### config.mk
export PLATFORM = asap7
export DESIGN_NAME = conv_input_loader
export DESIGN_NICKNAME = d
export VERILOG_FILES = /design/src/rtl/conv_input_loader.sv
export SDC_FILE = /design/constraint.sdc
export NUM_CORES = 1
export LEC_CHECK = 0
export ABC_AREA = 1
export BUFFER_PORTS_ARGS = -buffer_cell BUFx2_ASAP7_75t_R
export CELL_PAD_IN_SITES_DETAIL_PLACEMENT = 0
export CELL_PAD_IN_SITES_GLOBAL_PLACEMENT = 1
export CORE_MARGIN = 1.5
export CORE_UTILIZATION = 30
export CORNER = BC
export DETAILED_ROUTE_END_ITERATION = 6
export PLACE_DENSITY = 0.74
export SYNTH_ARGS = -nofsm -noshare
export SYNTH_HDL_FRONTEND = slang
export SYNTH_SLANG_ARGS = --single-unit
### constraint.sdc
# times in ps, capacitances in fF
create_clock -name clock -period 620 [get_ports clock]
set_clock_uncertainty 20 [all_clocks]
set_input_delay 62 -clock clock [delete_from_list [all_inputs] [get_ports clock]]
set_output_delay 62 -clock clock [all_outputs]
set_load 3 [all_outputs]
### src/rtl/conv_input_loader.sv
// ---------------------------------------------------------------------------
// conv_input_loader
//
// Purpose:
//   Streams one input window (NUM_SR_ROWS x RAM_SR_DEPTH pixels) out of the
//   input RAM into the convolution shift-register bank, then kicks the
//   convolution FSM with a one-cycle input_start pulse and waits for its
//   conv_done pulse. One frame is processed per frame_req.
//
//   State flow: IDLE -> FETCH -> DRAIN -> START -> WAIT -> DONE -> IDLE
//   An abort in any non-IDLE state returns straight to IDLE without a
//   frame_done pulse.
//
// Optional feature (compile-time macro):
//   CONV_LOADER_TIMEOUT_EN - adds a watchdog in WAIT. After TIMEOUT_CYCLES
//   cycles without conv_done the loader sets the sticky o_timeout_err flag
//   and returns to IDLE. Without the macro WAIT lasts indefinitely and
//   o_timeout_err is tied low.
//
// Ports:
//   clock             in   rising-edge clock
//   reset             in   asynchronous, active-low reset
//   i_frame_req       in   start a frame (sampled only in IDLE)
//   i_frame_base_addr in   RAM address of first pixel, latched with frame_req
//   i_abort           in   cancel the current frame
//   o_ram_rd_en       out  RAM read strobe
//   o_ram_addr        out  RAM read address (base + idx, wraps silently)
//   i_ram_rd_data     in   RAM read data, valid one cycle after o_ram_rd_en
//   o_sr_load_valid   out  shift one pixel into the SR bank
//   o_sr_load_data    out  pixel to shift in (0 when o_sr_load_valid is 0)
//   o_input_start     out  one-cycle start pulse to the conv FSM
//   i_conv_done       in   completion pulse from the conv FSM
//   o_busy            out  high in every state except IDLE
//   o_frame_done      out  one-cycle pulse, frame completed normally
//   o_timeout_err     out  sticky watchdog flag
// ---------------------------------------------------------------------------
module conv_input_loader #(
  parameter int DATA_WIDTH     = 8,
  parameter int ADDR_WIDTH     = 16,
  parameter int RAM_SR_DEPTH   = 4,
  parameter int NUM_SR_ROWS    = 4,
  parameter int TIMEOUT_CYCLES = 1024
) (
  input  logic                  clock,
  input  logic                  reset,
  input  logic                  i_frame_req,
  input  logic [ADDR_WIDTH-1:0] i_frame_base_addr,
  input  logic                  i_abort,
  output logic                  o_ram_rd_en,
  output logic [ADDR_WIDTH-1:0] o_ram_addr,
  input  logic [DATA_WIDTH-1:0] i_ram_rd_data,
  output logic                  o_sr_load_valid,
  output logic [DATA_WIDTH-1:0] o_sr_load_data,
  output logic                  o_input_start,
  input  logic                  i_conv_done,
  output logic                  o_busy,
  output logic                  o_frame_done,
  output logic                  o_timeout_err
);

  // Window size; the design assumes TOTAL >= 2 so FETCH has a distinct last index.
  localparam int TOTAL = NUM_SR_ROWS * RAM_SR_DEPTH;
  localparam int IDX_W = $clog2(TOTAL) + 1;
  localparam logic [IDX_W-1:0] LAST_IDX = IDX_W'(TOTAL - 1);

  typedef enum logic [2:0] {
    S_IDLE  = 3'd0,
    S_FETCH = 3'd1,
    S_DRAIN = 3'd2,
    S_START = 3'd3,
    S_WAIT  = 3'd4,
    S_DONE  = 3'd5
  } state_t;

  state_t                r_state;
  state_t                w_next_state;
  logic [ADDR_WIDTH-1:0] r_base;
  logic [IDX_W-1:0]      r_idx;
  logic                  r_sr_valid;
  logic                  w_timeout;

  // State register. Reset discards any frame in flight.
  always_ff @(posedge clock or negedge reset) begin
    if (!reset) begin
      r_state <= S_IDLE;
    end else begin
      r_state <= w_next_state;
    end
  end

  // Next-state logic. Abort is applied last so it overrides conv_done and
  // the watchdog when they land in the same cycle.
  always_comb begin
    w_next_state = r_state;
    case (r_state)
      S_IDLE: begin
        if (i_frame_req) begin
          w_next_state = S_FETCH;
        end
      end
      S_FETCH: begin
        if (r_idx == LAST_IDX) begin
          w_next_state = S_DRAIN;
        end
      end
      S_DRAIN: w_next_state = S_START;
      S_START: w_next_state = S_WAIT;
      S_WAIT: begin
        if (i_conv_done) begin
          w_next_state = S_DONE;
        end else if (w_timeout) begin
          w_next_state = S_IDLE;
        end
      end
      S_DONE:  w_next_state = S_IDLE;
      default: w_next_state = S_IDLE;
    endcase
    if (i_abort && (r_state != S_IDLE)) begin
      w_next_state = S_IDLE;
    end
  end

  // Base address is captured only when a frame is accepted, so the input
  // may change freely while the frame runs. idx counts reads in FETCH.
  always_ff @(posedge clock or negedge reset) begin
    if (!reset) begin
      r_base <= '0;
      r_idx  <= '0;
    end else if ((r_state == S_IDLE) && i_frame_req) begin
      r_base <= i_frame_base_addr;
      r_idx  <= '0;
    end else if (r_state == S_FETCH) begin
      r_idx <= r_idx + IDX_W'(1);
    end
  end

  // Load strobe follows the read strobe by one cycle, matching the RAM
  // read latency. An abort kills the pending strobe so nothing is shifted
  // in the cycle after the abort.
  always_ff @(posedge clock or negedge reset) begin
    if (!reset) begin
      r_sr_valid <= 1'b0;
    end else begin
      r_sr_valid <= (r_state == S_FETCH) && !i_abort;
    end
  end

  // Output decode from the current state.
  always_comb begin
    o_ram_rd_en   = 1'b0;
    o_ram_addr    = '0;
    o_input_start = 1'b0;
    o_frame_done  = 1'b0;
    o_busy        = (r_state != S_IDLE);
    case (r_state)
      S_FETCH: begin
        o_ram_rd_en = 1'b1;
        o_ram_addr  = r_base + ADDR_WIDTH'(r_idx);
      end
      S_START: o_input_start = 1'b1;
      S_DONE:  o_frame_done  = !i_abort;
      default: ;
    endcase
  end

  // Data is forced to zero outside a load so the SR bank never sees stale
  // RAM output.
  assign o_sr_load_valid = r_sr_valid;
  assign o_sr_load_data  = r_sr_valid ? i_ram_rd_data : '0;

`ifdef CONV_LOADER_TIMEOUT_EN
  localparam int CNT_W = $clog2(TIMEOUT_CYCLES + 1);

  logic [CNT_W-1:0] r_wait_cnt;
  logic             r_timeout_err;

  // Counts cycles spent in WAIT; restarts from zero on every entry.
  always_ff @(posedge clock or negedge reset) begin
    if (!reset) begin
      r_wait_cnt <= '0;
    end else if ((r_state == S_WAIT) && (w_next_state == S_WAIT)) begin
      r_wait_cnt <= r_wait_cnt + CNT_W'(1);
    end else begin
      r_wait_cnt <= '0;
    end
  end

  // Fires on the TIMEOUT_CYCLES-th WAIT cycle.
  assign w_timeout = (r_state == S_WAIT) &&
                     (r_wait_cnt == CNT_W'(TIMEOUT_CYCLES - 1));

  // Sticky error: only a reset clears it. conv_done or abort on the
  // timeout cycle take precedence and leave the flag clear.
  always_ff @(posedge clock or negedge reset) begin
    if (!reset) begin
      r_timeout_err <= 1'b0;
    end else if (w_timeout && !i_conv_done && !i_abort) begin
      r_timeout_err <= 1'b1;
    end
  end

  assign o_timeout_err = r_timeout_err;
`else
  logic w_unused_timeout_cfg;

  assign w_timeout            = 1'b0;
  assign o_timeout_err        = 1'b0;
  assign w_unused_timeout_cfg = (TIMEOUT_CYCLES != 0);
`endif

endmodule

==> results.yml, run 1 <==
detailed_routing:
  ant_nets: 0
  wl_m3_um: 335
  via_count: 2278
  drt_first_pass_iters: 2
  vias_per_cell: 5.74
  drt_iter0_markers: 25
  totalWireLength_um: 678
  wl_per_cell_um: 1.71
  wl_m2_um: 250
  wl_m4_um: 42
  drc: 0
clocking:
  tritoncts: "done"
  ctsHoldBuffers: 0
  clk_pin_slew_ps: 35
  numCtsBuffers: 3
  clockBufferDepth: 2
  clk_latency_ps: 39
  cts_num_sinks: 25
  post_cts_resized: 0
  clock-root-buffer: "BUFx2"
  htreeDepth: 1
  postCtsSetupRepairBufs: 0
logic_synthesis:
  yosysSeqAreaShare: 0.305
  synth_top_area_cell: "DFFASRHQNx1"
  synth_area_um2: 31.0
  syn_avg_cell_area_um2: 0.122
  ys_ff_latch: 25
  synth-async-reset-ratio: 1.00
  yosysWarnings: 1
  synth_top_area_frac: 0.305
  synth.distinct_cells: 30
  ys.flop_type: "DFFASRHQNx1"
  postSynthCellCount: 255
  synth_area_leaders: "DFFASRHQNx1 31%, NOR2x1 8.2%, AND3x1 7.6%, OAI21x1 7.1%, AO21x1 7.0%"
timing:
  finalCriticalPeriod_ps: 351
  setup_tns_ps: 0
  max_slew_margin: 0.654
  tightest_slew_ps: 111
  finalCritPeriodShare: 0.567
  setup_viol: 0
  maxSlewViolCount: 0
  rsz0062_at_grt: "false"
  hold_viol_final: 0
  fmax_mhz: 2850
  timing.hold.ws_ps: 10.6
cells_and_area:
  diodes: 0
  nNetsFinal: 354
  area_delta_synth_final_pct: 19.4
  drive_gt1_frac: 0.310
global_routing:
  grt_overflow: 0
  grt_pass1_vias: 2275
  grt_max_degree: 26
  grt_pass1_wl_mm: 1.10
  grt_usage: 0.0476
worst_setup_path:
  worstSetupPathType: "flip-flop to primary output"
  endpoint_kind: "primary output"
  critPathLaunchType: "flip-flop"
  crit_path_max_fanout: 14
  path_delay_family: "buffers and inverters"
  cp_num_buf_inv: 3
  crit_path_cell_trace: "INVx2, AND3x2, INVx1, AO21x1, NOR2x2, BUFx2"
  cp_slowest_cell: "DFFASRHQNx1"
  cpPeakStageDelay_ps: 66
  crit_required_ps: 538
  cp.arrival_ps: 269
power_and_ir_drop:
  leakage_nw: 18.8
  powerDensity_nw_per_um2: 12600
  vdd_drop_max_uv: 3080
status:
  status: "complete, no violations"
flow_run:
  max_cap_violations: 0
min_path:
  worstHoldPathType: "primary input to async pin"
floorplanning:
  start_util: 0.306
  die_height_um: 13.2
  ioPinCount: 59
  num_rows: 37
  core_um2: 101
  die_x_um: 13.2
  die_area_um2: 173
placed_design:
  portBuffers: 57
  gp_congestion: 0.526
  dp_hpwl_um: 558
[metal layers]
metal  track usage  part of all wire
M2          0.0966              0.37
M3          0.0981              0.49
M4          0.0122             0.062
M5          0.0245             0.071
M6               0                 0
M7               0                 0
[cells in the mapped netlist (2+ instances only)]
master       count
AO21x1          25
OA21x2           4
NAND3x1          6
NAND2x2          2
BUFx3            8
AND2x2          17
OAI21x1         19
NOR2x1          29
AOI21x1         12
AND3x1          27
BUFx6f           5
NOR2x2           6
NAND2x1         15
INVx2            5
DFFASRHQNx1     25
XOR2x2           3
OR4x1            3
BUFx4f           2
INVx1           30
BUFx2            2
[state kept, by name, summed over array words and instances, names as in the netlist]
| name | cells |
|---|---|
| r_state | 3 |
| o_sr_load_valid | 1 |
| r_idx | 5 |
| r_base | 16 |
[cell type report]
cell class	instances	area, um^2
Clock buffer	4	0.452
Fill cell	550	64.4
Inverter	35	1.60
Multi-Input combinational cell	176	18.1
Sequential cell	25	9.48
Tap cell	74	2.16
Tie cell	26	1.14
Timing Repair Buffer	57	4.16
[cells by family after synthesis]
logic type	Yosys count	share of synthesized area
AOI/OAI and AO/OA	63	0.216
xor gates and xnor gates	5	0.0263
adders and majority gates	1	0.00658
buffers and inverters	52	0.110
DFF	25	0.305
other	2	0.00282
and+or+nand+nor	107	0.333
[per-stage QoR]
step	setup slack, ps	power [mW]	instance area, um^2	utilization	cells
after floorplan	356	0.403	32.1	-	279
after global placement	321	0.434	36.6	0.361	393
after detailed placement	317	0.436	36.6	0.361	393
after CTS	269	0.473	37.0	0.365	397
after global routing	259	0.489	37.0	0.365	397
final	269	0.468	37.0	0.365	397
[power by group]
group | internal [mW] | switching, mW
combinational | 0.122 | 0.172
sequential | 0.0926 | 0.0446
clock | 0.0176 | 0.0196
total | 0.232 | 0.236
[final timing paths]
path / from / endpoint / slack [ps] / cells after the start
max in group asynchronous: reset / r_base[10] / 548 / 1
max: r_state[0] / o_ram_addr[8] / 269 / 6
min in group clock: i_frame_base_addr[7] / r_base[7] / 13 / 2
max reg2reg: r_state[0] / r_state[0] / 370 / 5
min: reset / r_base[6] / 11 / 1
min reg2reg: r_idx[1] / r_idx[1] / 34 / 1
[cell usage in the layout, fill, tap and decap left out, types with 4 or more instances in the layout]
master,instances
BUFx2,60
INVx1,30
NOR2x1,29
AND3x1,27
AO21x1,25
DFFASRHQNx1,25
TIEHIx1,25
OAI21x1,19
AND2x2,17
NAND2x1,15
AOI21x1,12
NOR2x2,6
NAND3x1,6
INVx2,5
OA21x2,4
Note: power is estimated with default switching activity, not from simulation.
==> run 2: changes to the inputs <==
--- a/config.mk
+++ b/config.mk
@@ -13,7 +13,7 @@
 export CORE_UTILIZATION = 30
 export CORNER = BC
 export DETAILED_ROUTE_END_ITERATION = 6
-export PLACE_DENSITY = 0.74
+export PLACE_DENSITY = 0.76
 export SYNTH_ARGS = -nofsm -noshare
 export SYNTH_HDL_FRONTEND = slang
 export SYNTH_SLANG_ARGS = --single-unit
==> constraint.sdc (replaced) <==
# times in ps, capacitances in fF
create_clock -name clock -period 305 [get_ports clock]
set_clock_uncertainty 20 [all_clocks]
set_input_delay 30.5 -clock clock [delete_from_list [all_inputs] [get_ports clock]]
set_output_delay 30.5 -clock clock [all_outputs]
set_load 3 [all_outputs]
==> results.yml, run 2 (same netlist as run 1, synthesis figures left out) <==
placed_design:
  dp_hpwl_um: 564
  place_area_um2: 36.8
  gp_congestion: 0.523
  place_ws_ps: 45.3
  portBuffers: 57
timing:
  max_slew_margin: 0.641
  maxSlewViolCount: 0
  rsz0062_at_grt: "false"
  finalCritPeriodShare: 0.957
  fin_ws_ps: 13.2
  hold_viol_final: 0
  setup_tns_ps: 0
  fmax_mhz: 3430
  setup_viol: 0
  tightest_slew_ps: 115
  finalCriticalPeriod_ps: 292
detailed_routing:
  wl_per_cell_um: 1.59
  drt_iter0_markers: 14
  via_count: 2470
  vias_per_cell: 5.70
  ant_nets: 0
  totalWireLength_um: 687
  drt_first_pass_iters: 3
  drc: 0
worst_setup_path:
  cp.arrival_ps: 241
  reg2reg_slack_ps: 65
  critPathLaunchType: "flip-flop"
  path_delay_family: "simple AND/OR/NAND/NOR gates"
  cp_slowest_cell: "DFFASRHQNx1"
  crit_path_frequent_cell: "NOR2x2"
  worstSetupPathType: "flip-flop to primary output"
  endpoint_kind: "primary output"
  cpPeakStageDelay_ps: 53
  crit_required_ps: 255
  crit_path_max_fanout: 4
  cp_num_buf_inv: 2
  crit_path_cell_trace: "NOR2x2, FAx1, INVx1, NAND3x1, NOR2x1, OAI21x1, AND2x2, NOR2x2, BUFx2"
clocking:
  clockBufferDepth: 2
  numCtsBuffers: 3
  tritoncts: "done"
  htreeDepth: 1
  clock-root-buffer: "BUFx2"
  post_cts_resized: 0
  clk_pin_slew_ps: 33
  clk_latency_ps: 39
  cts_num_sinks: 25
global_routing:
  grt_pass1_vias: 2387
  grt_max_degree: 26
  grt_overflow: 0
  grt_pass1_wl_mm: 1.11
  grt_usage: 0.0480
floorplanning:
  core_um2: 101
  start_util: 0.306
  die_height_um: 13.2
  num_rows: 37
  die_x_um: 13.2
  die_area_um2: 173
  ioPinCount: 59
cells_and_area:
  drive_gt1_frac: 0.379
  final_area_um2: 39.6
  final.fill_count: 561
  diodes: 0
  mostFrequentLayoutCells: "90 x BUFx2, 30 x INVx1, 29 x NOR2x1"
  reg_top3: "r_base (16), r_idx (5), r_state (3)"
  largest_register: "r_base"
  area_delta_synth_final_pct: 27.6
  nNetsFinal: 390
  final_common_cell: "BUFx2"
  largest_reg_flops: 16
min_path:
  worstHoldPathType: "primary input to async pin"
power_and_ir_drop:
  leakage_nw: 20.4
  powerDensity_nw_per_um2: 24500
  vdd_drop_max_uv: 6850
status:
  status: "complete, no violations"
flow_run:
  max_cap_violations: 0
==> run 2: changes by cell type in the layout (fill, tap and decap cells not counted) <==
cell / change
BUFx2: +30
INVx4: +1
BUFx3: +6
BUFx12: -1
==> run 2: path summary, 6_finish.rpt <==
| path | start | end | cells after the start |
|---|---|---|---|
| hold / removal | reset | r_base[6] | 3 |
| setup reg to reg | r_state[0] | r_idx[0] | 4 |
| min in group clock | i_frame_base_addr[14] | r_base[14] | 4 |
| setup / recovery | r_idx[0] | o_ram_addr[10] | 9 |
| max in group asynchronous | reset | r_idx[2] | 3 |
| hold reg to reg | r_idx[1] | r_idx[1] | 2 |
==> run 2: report_power, final <==
part	internal, mW	switching (mW)	total (mW)
registers	0.188	0.0796	0.268
clock network	0.0159	0.0414	0.0573
logic	0.274	0.369	0.643
==> run 2: layer usage <==
metal  track usage  routed length, um  up-vias
M7               0                  0        -
M1               -                  -      998
M6               0                  0        0
M3          0.0949                335      128
M4         0.00946                 50       41
M2           0.106                256     1303
M5          0.0234                 44        0
==> run 2: area by class of cell <==
type	count	area (um^2)	share of cell area
Multi-Input combinational cell	176	18.1	0.456
Sequential cell	25	9.48	0.239
Timing Repair Buffer	93	6.87	0.173
Tap cell	74	2.16	0.0545
Inverter	35	1.60	0.0405
Tie cell	26	1.14	0.0287
Clock buffer	3	0.219	0.00552
Clock inverter	1	0.0875	0.00221
==> run 2: what timing repair did <==
action	4_1_cts	5_1_grt
hold endpoints to repair	45	1
setup buffers	2	1
hold buffers	29	1
setup endpoints to repair	2	3
==> run 2: per-stage QoR <==
stage	cells	util	power (mW)	hold WS [ps]
3_5_place_dp	396	0.363	0.898	25.7
3_3_place_gp	396	0.363	0.895	25.3
5_1_grt	433	0.390	1.01	0.286
2_1_floorplan	279	-	0.820	-6.40
6_report	433	0.390	0.968	1.63
4_1_cts	431	0.389	0.974	1.01
==> run 2: worst register-to-register path, stage delays in order (launching register included) <==
cell and delay (ps):
DFFASRHQNx1 67, AND2x2 26, AND3x1 47, INVx2 42, AND3x1 26
==> run 3: changes to the inputs <==
--- a/config.mk
+++ b/config.mk
@@ -9,7 +9,7 @@
 export BUFFER_PORTS_ARGS = -buffer_cell BUFx2_ASAP7_75t_R
 export CELL_PAD_IN_SITES_DETAIL_PLACEMENT = 0
 export CELL_PAD_IN_SITES_GLOBAL_PLACEMENT = 1
-export CORE_MARGIN = 1.5
+export CORE_MARGIN = 1
 export CORE_UTILIZATION = 30
 export CORNER = BC
 export DETAILED_ROUTE_END_ITERATION = 6
==> results.yml, run 3 (same netlist as run 1, synthesis figures left out) <==
clocking:
  htreeDepth: 1
  clock-root-buffer: "BUFx2"
  clk_latency_ps: 38
  cts_num_sinks: 25
  numCtsBuffers: 3
  tritoncts: "done"
  clockBufferDepth: 2
  clk_pin_slew_ps: 33
worst_setup_path:
  worstSetupPathType: "flip-flop to primary output"
  critPathLaunchType: "flip-flop"
  cp_num_buf_inv: 3
  crit_required_ps: 255
  endpoint_kind: "primary output"
  crit_path_cell_trace: "INVx2, FAx1, INVx1, NAND3x1, NOR2x1, OAI21x1, AND2x2, NOR2x2, BUFx2"
  crit_path_max_fanout: 4
  path_delay_family: "simple AND/OR/NAND/NOR gates"
  cp_slowest_cell: "DFFASRHQNx1"
  cpPeakStageDelay_ps: 57
  cp.arrival_ps: 243
min_path:
  worstHoldPathType: "primary input to flip-flop"
cells_and_area:
  mostFrequentLayoutCells: "89 x BUFx2, 29 x INVx1, 29 x NOR2x1"
  largest_reg_flops: 16
  utilization: 0.398
  nNetsFinal: 394
  diodes: 0
  area_delta_synth_final_pct: 29.3
  final_area_um2: 40.1
  largest_register: "r_base"
  final_common_cell: "BUFx2"
  fin_cells: 437
  drive_gt1_frac: 0.388
  reg_top3: "r_base (16), r_idx (5), r_state (3)"
timing:
  maxSlewViolCount: 0
  fin_ws_ps: 11.4
  finalCriticalPeriod_ps: 294
  timing.hold.ws_ps: 2.51
  finalCritPeriodShare: 0.963
  setup_viol: 0
  hold_viol_final: 0
  tightest_slew_ps: 110
  max_slew_margin: 0.655
  setup_tns_ps: 0
  fmax_mhz: 3410
floorplanning:
  die_x_um: 12.2
  num_rows: 37
  core_um2: 101
  start_util: 0.308
  ioPinCount: 59
  die_area_um2: 148
  die_height_um: 12.2
global_routing:
  grt_overflow: 0
  grt_pass1_wl_mm: 1.09
  grt_pass1_vias: 2387
  grt_max_degree: 26
  grt_usage: 0.0554
detailed_routing:
  via_count: 2512
  totalWireLength_um: 662
  drt_first_pass_iters: 2
  vias_per_cell: 5.75
  highest_layer: "M5"
  drt_iter0_markers: 17
  ant_nets: 0
  drc: 0
  wl_m3_um: 329
  wl_m4_um: 55
  wl_per_cell_um: 1.51
  wl_m2_um: 240
placed_design:
  place_area_um2: 36.8
  place_ws_ps: 45.6
  portBuffers: 57
  dp_hpwl_um: 531
  placed_cells: 396
  gp_congestion: 0.555
power_and_ir_drop:
  power_mw: 1.00
  powerDensity_nw_per_um2: 25000
  vdd_drop_max_uv: 6070
  leakage_nw: 20.9
flow_run:
  max_cap_violations: 0
status:
  status: "complete, no violations"
run 3: repair_timing:
item | in CTS | in global routing
hold buffers | 29 | 0
setup buffers | 0 | 8
endpoints found under the setup margin | 0 | 4
endpoints found under the hold margin | 45 | 0
gates resized for setup | 0 | 1
run 3: final cells by class:
type / instances / area, um^2
fillers: 551 / 60.8
multi-input cells: 176 / 18.1
clock buffers: 4 / 0.452
tie cells: 26 / 1.14
well taps: 74 / 2.16
flip-flops and latches: 25 / 9.48
inverters: 35 / 1.62
repair buffers: 97 / 7.23
run 3: per-layer routing:
layer | track usage | vias to the layer above
M6 | 0 | 0
M5 | 0.0229 | 0
M7 | 0 | -
M4 | 0.0115 | 40
M2 | 0.127 | 1343
M3 | 0.110 | 124
M1 | - | 1005
run 3: worst paths after layout:
path | end | start | depth (start not counted) | slack [ps]
worst max register to register | r_idx[0] | r_state[0] | 4 | 66
max in group asynchronous | r_idx[2] | reset | 3 | 242
worst max-delay path | o_ram_addr[14] | r_idx[1] | 9 | 11
worst min-delay path | r_base[14] | i_frame_base_addr[14] | 4 | 3
worst min register to register | r_base[15] | r_base[15] | 2 | 39
min in group asynchronous | r_base[10] | reset | 3 | 3
run 3: power breakdown:
| part | internal (mW) | switching (mW) | total (mW) | leakage (nW) |
|---|---|---|---|---|
| registers | 0.188 | 0.0829 | 0.271 | 2.79 |
| logic | 0.288 | 0.369 | 0.657 | 17.8 |
| clock network | 0.0358 | 0.0387 | 0.0746 | 0.359 |
| total | 0.512 | 0.491 | 1.00 | 20.9 |
run 3: worst register-to-register path: cells and delay by family (launching register included):
kind	cells	stage delay [ps]
buffers and inverters	1	40
DFF	1	66
and+or+nand+nor	3	99
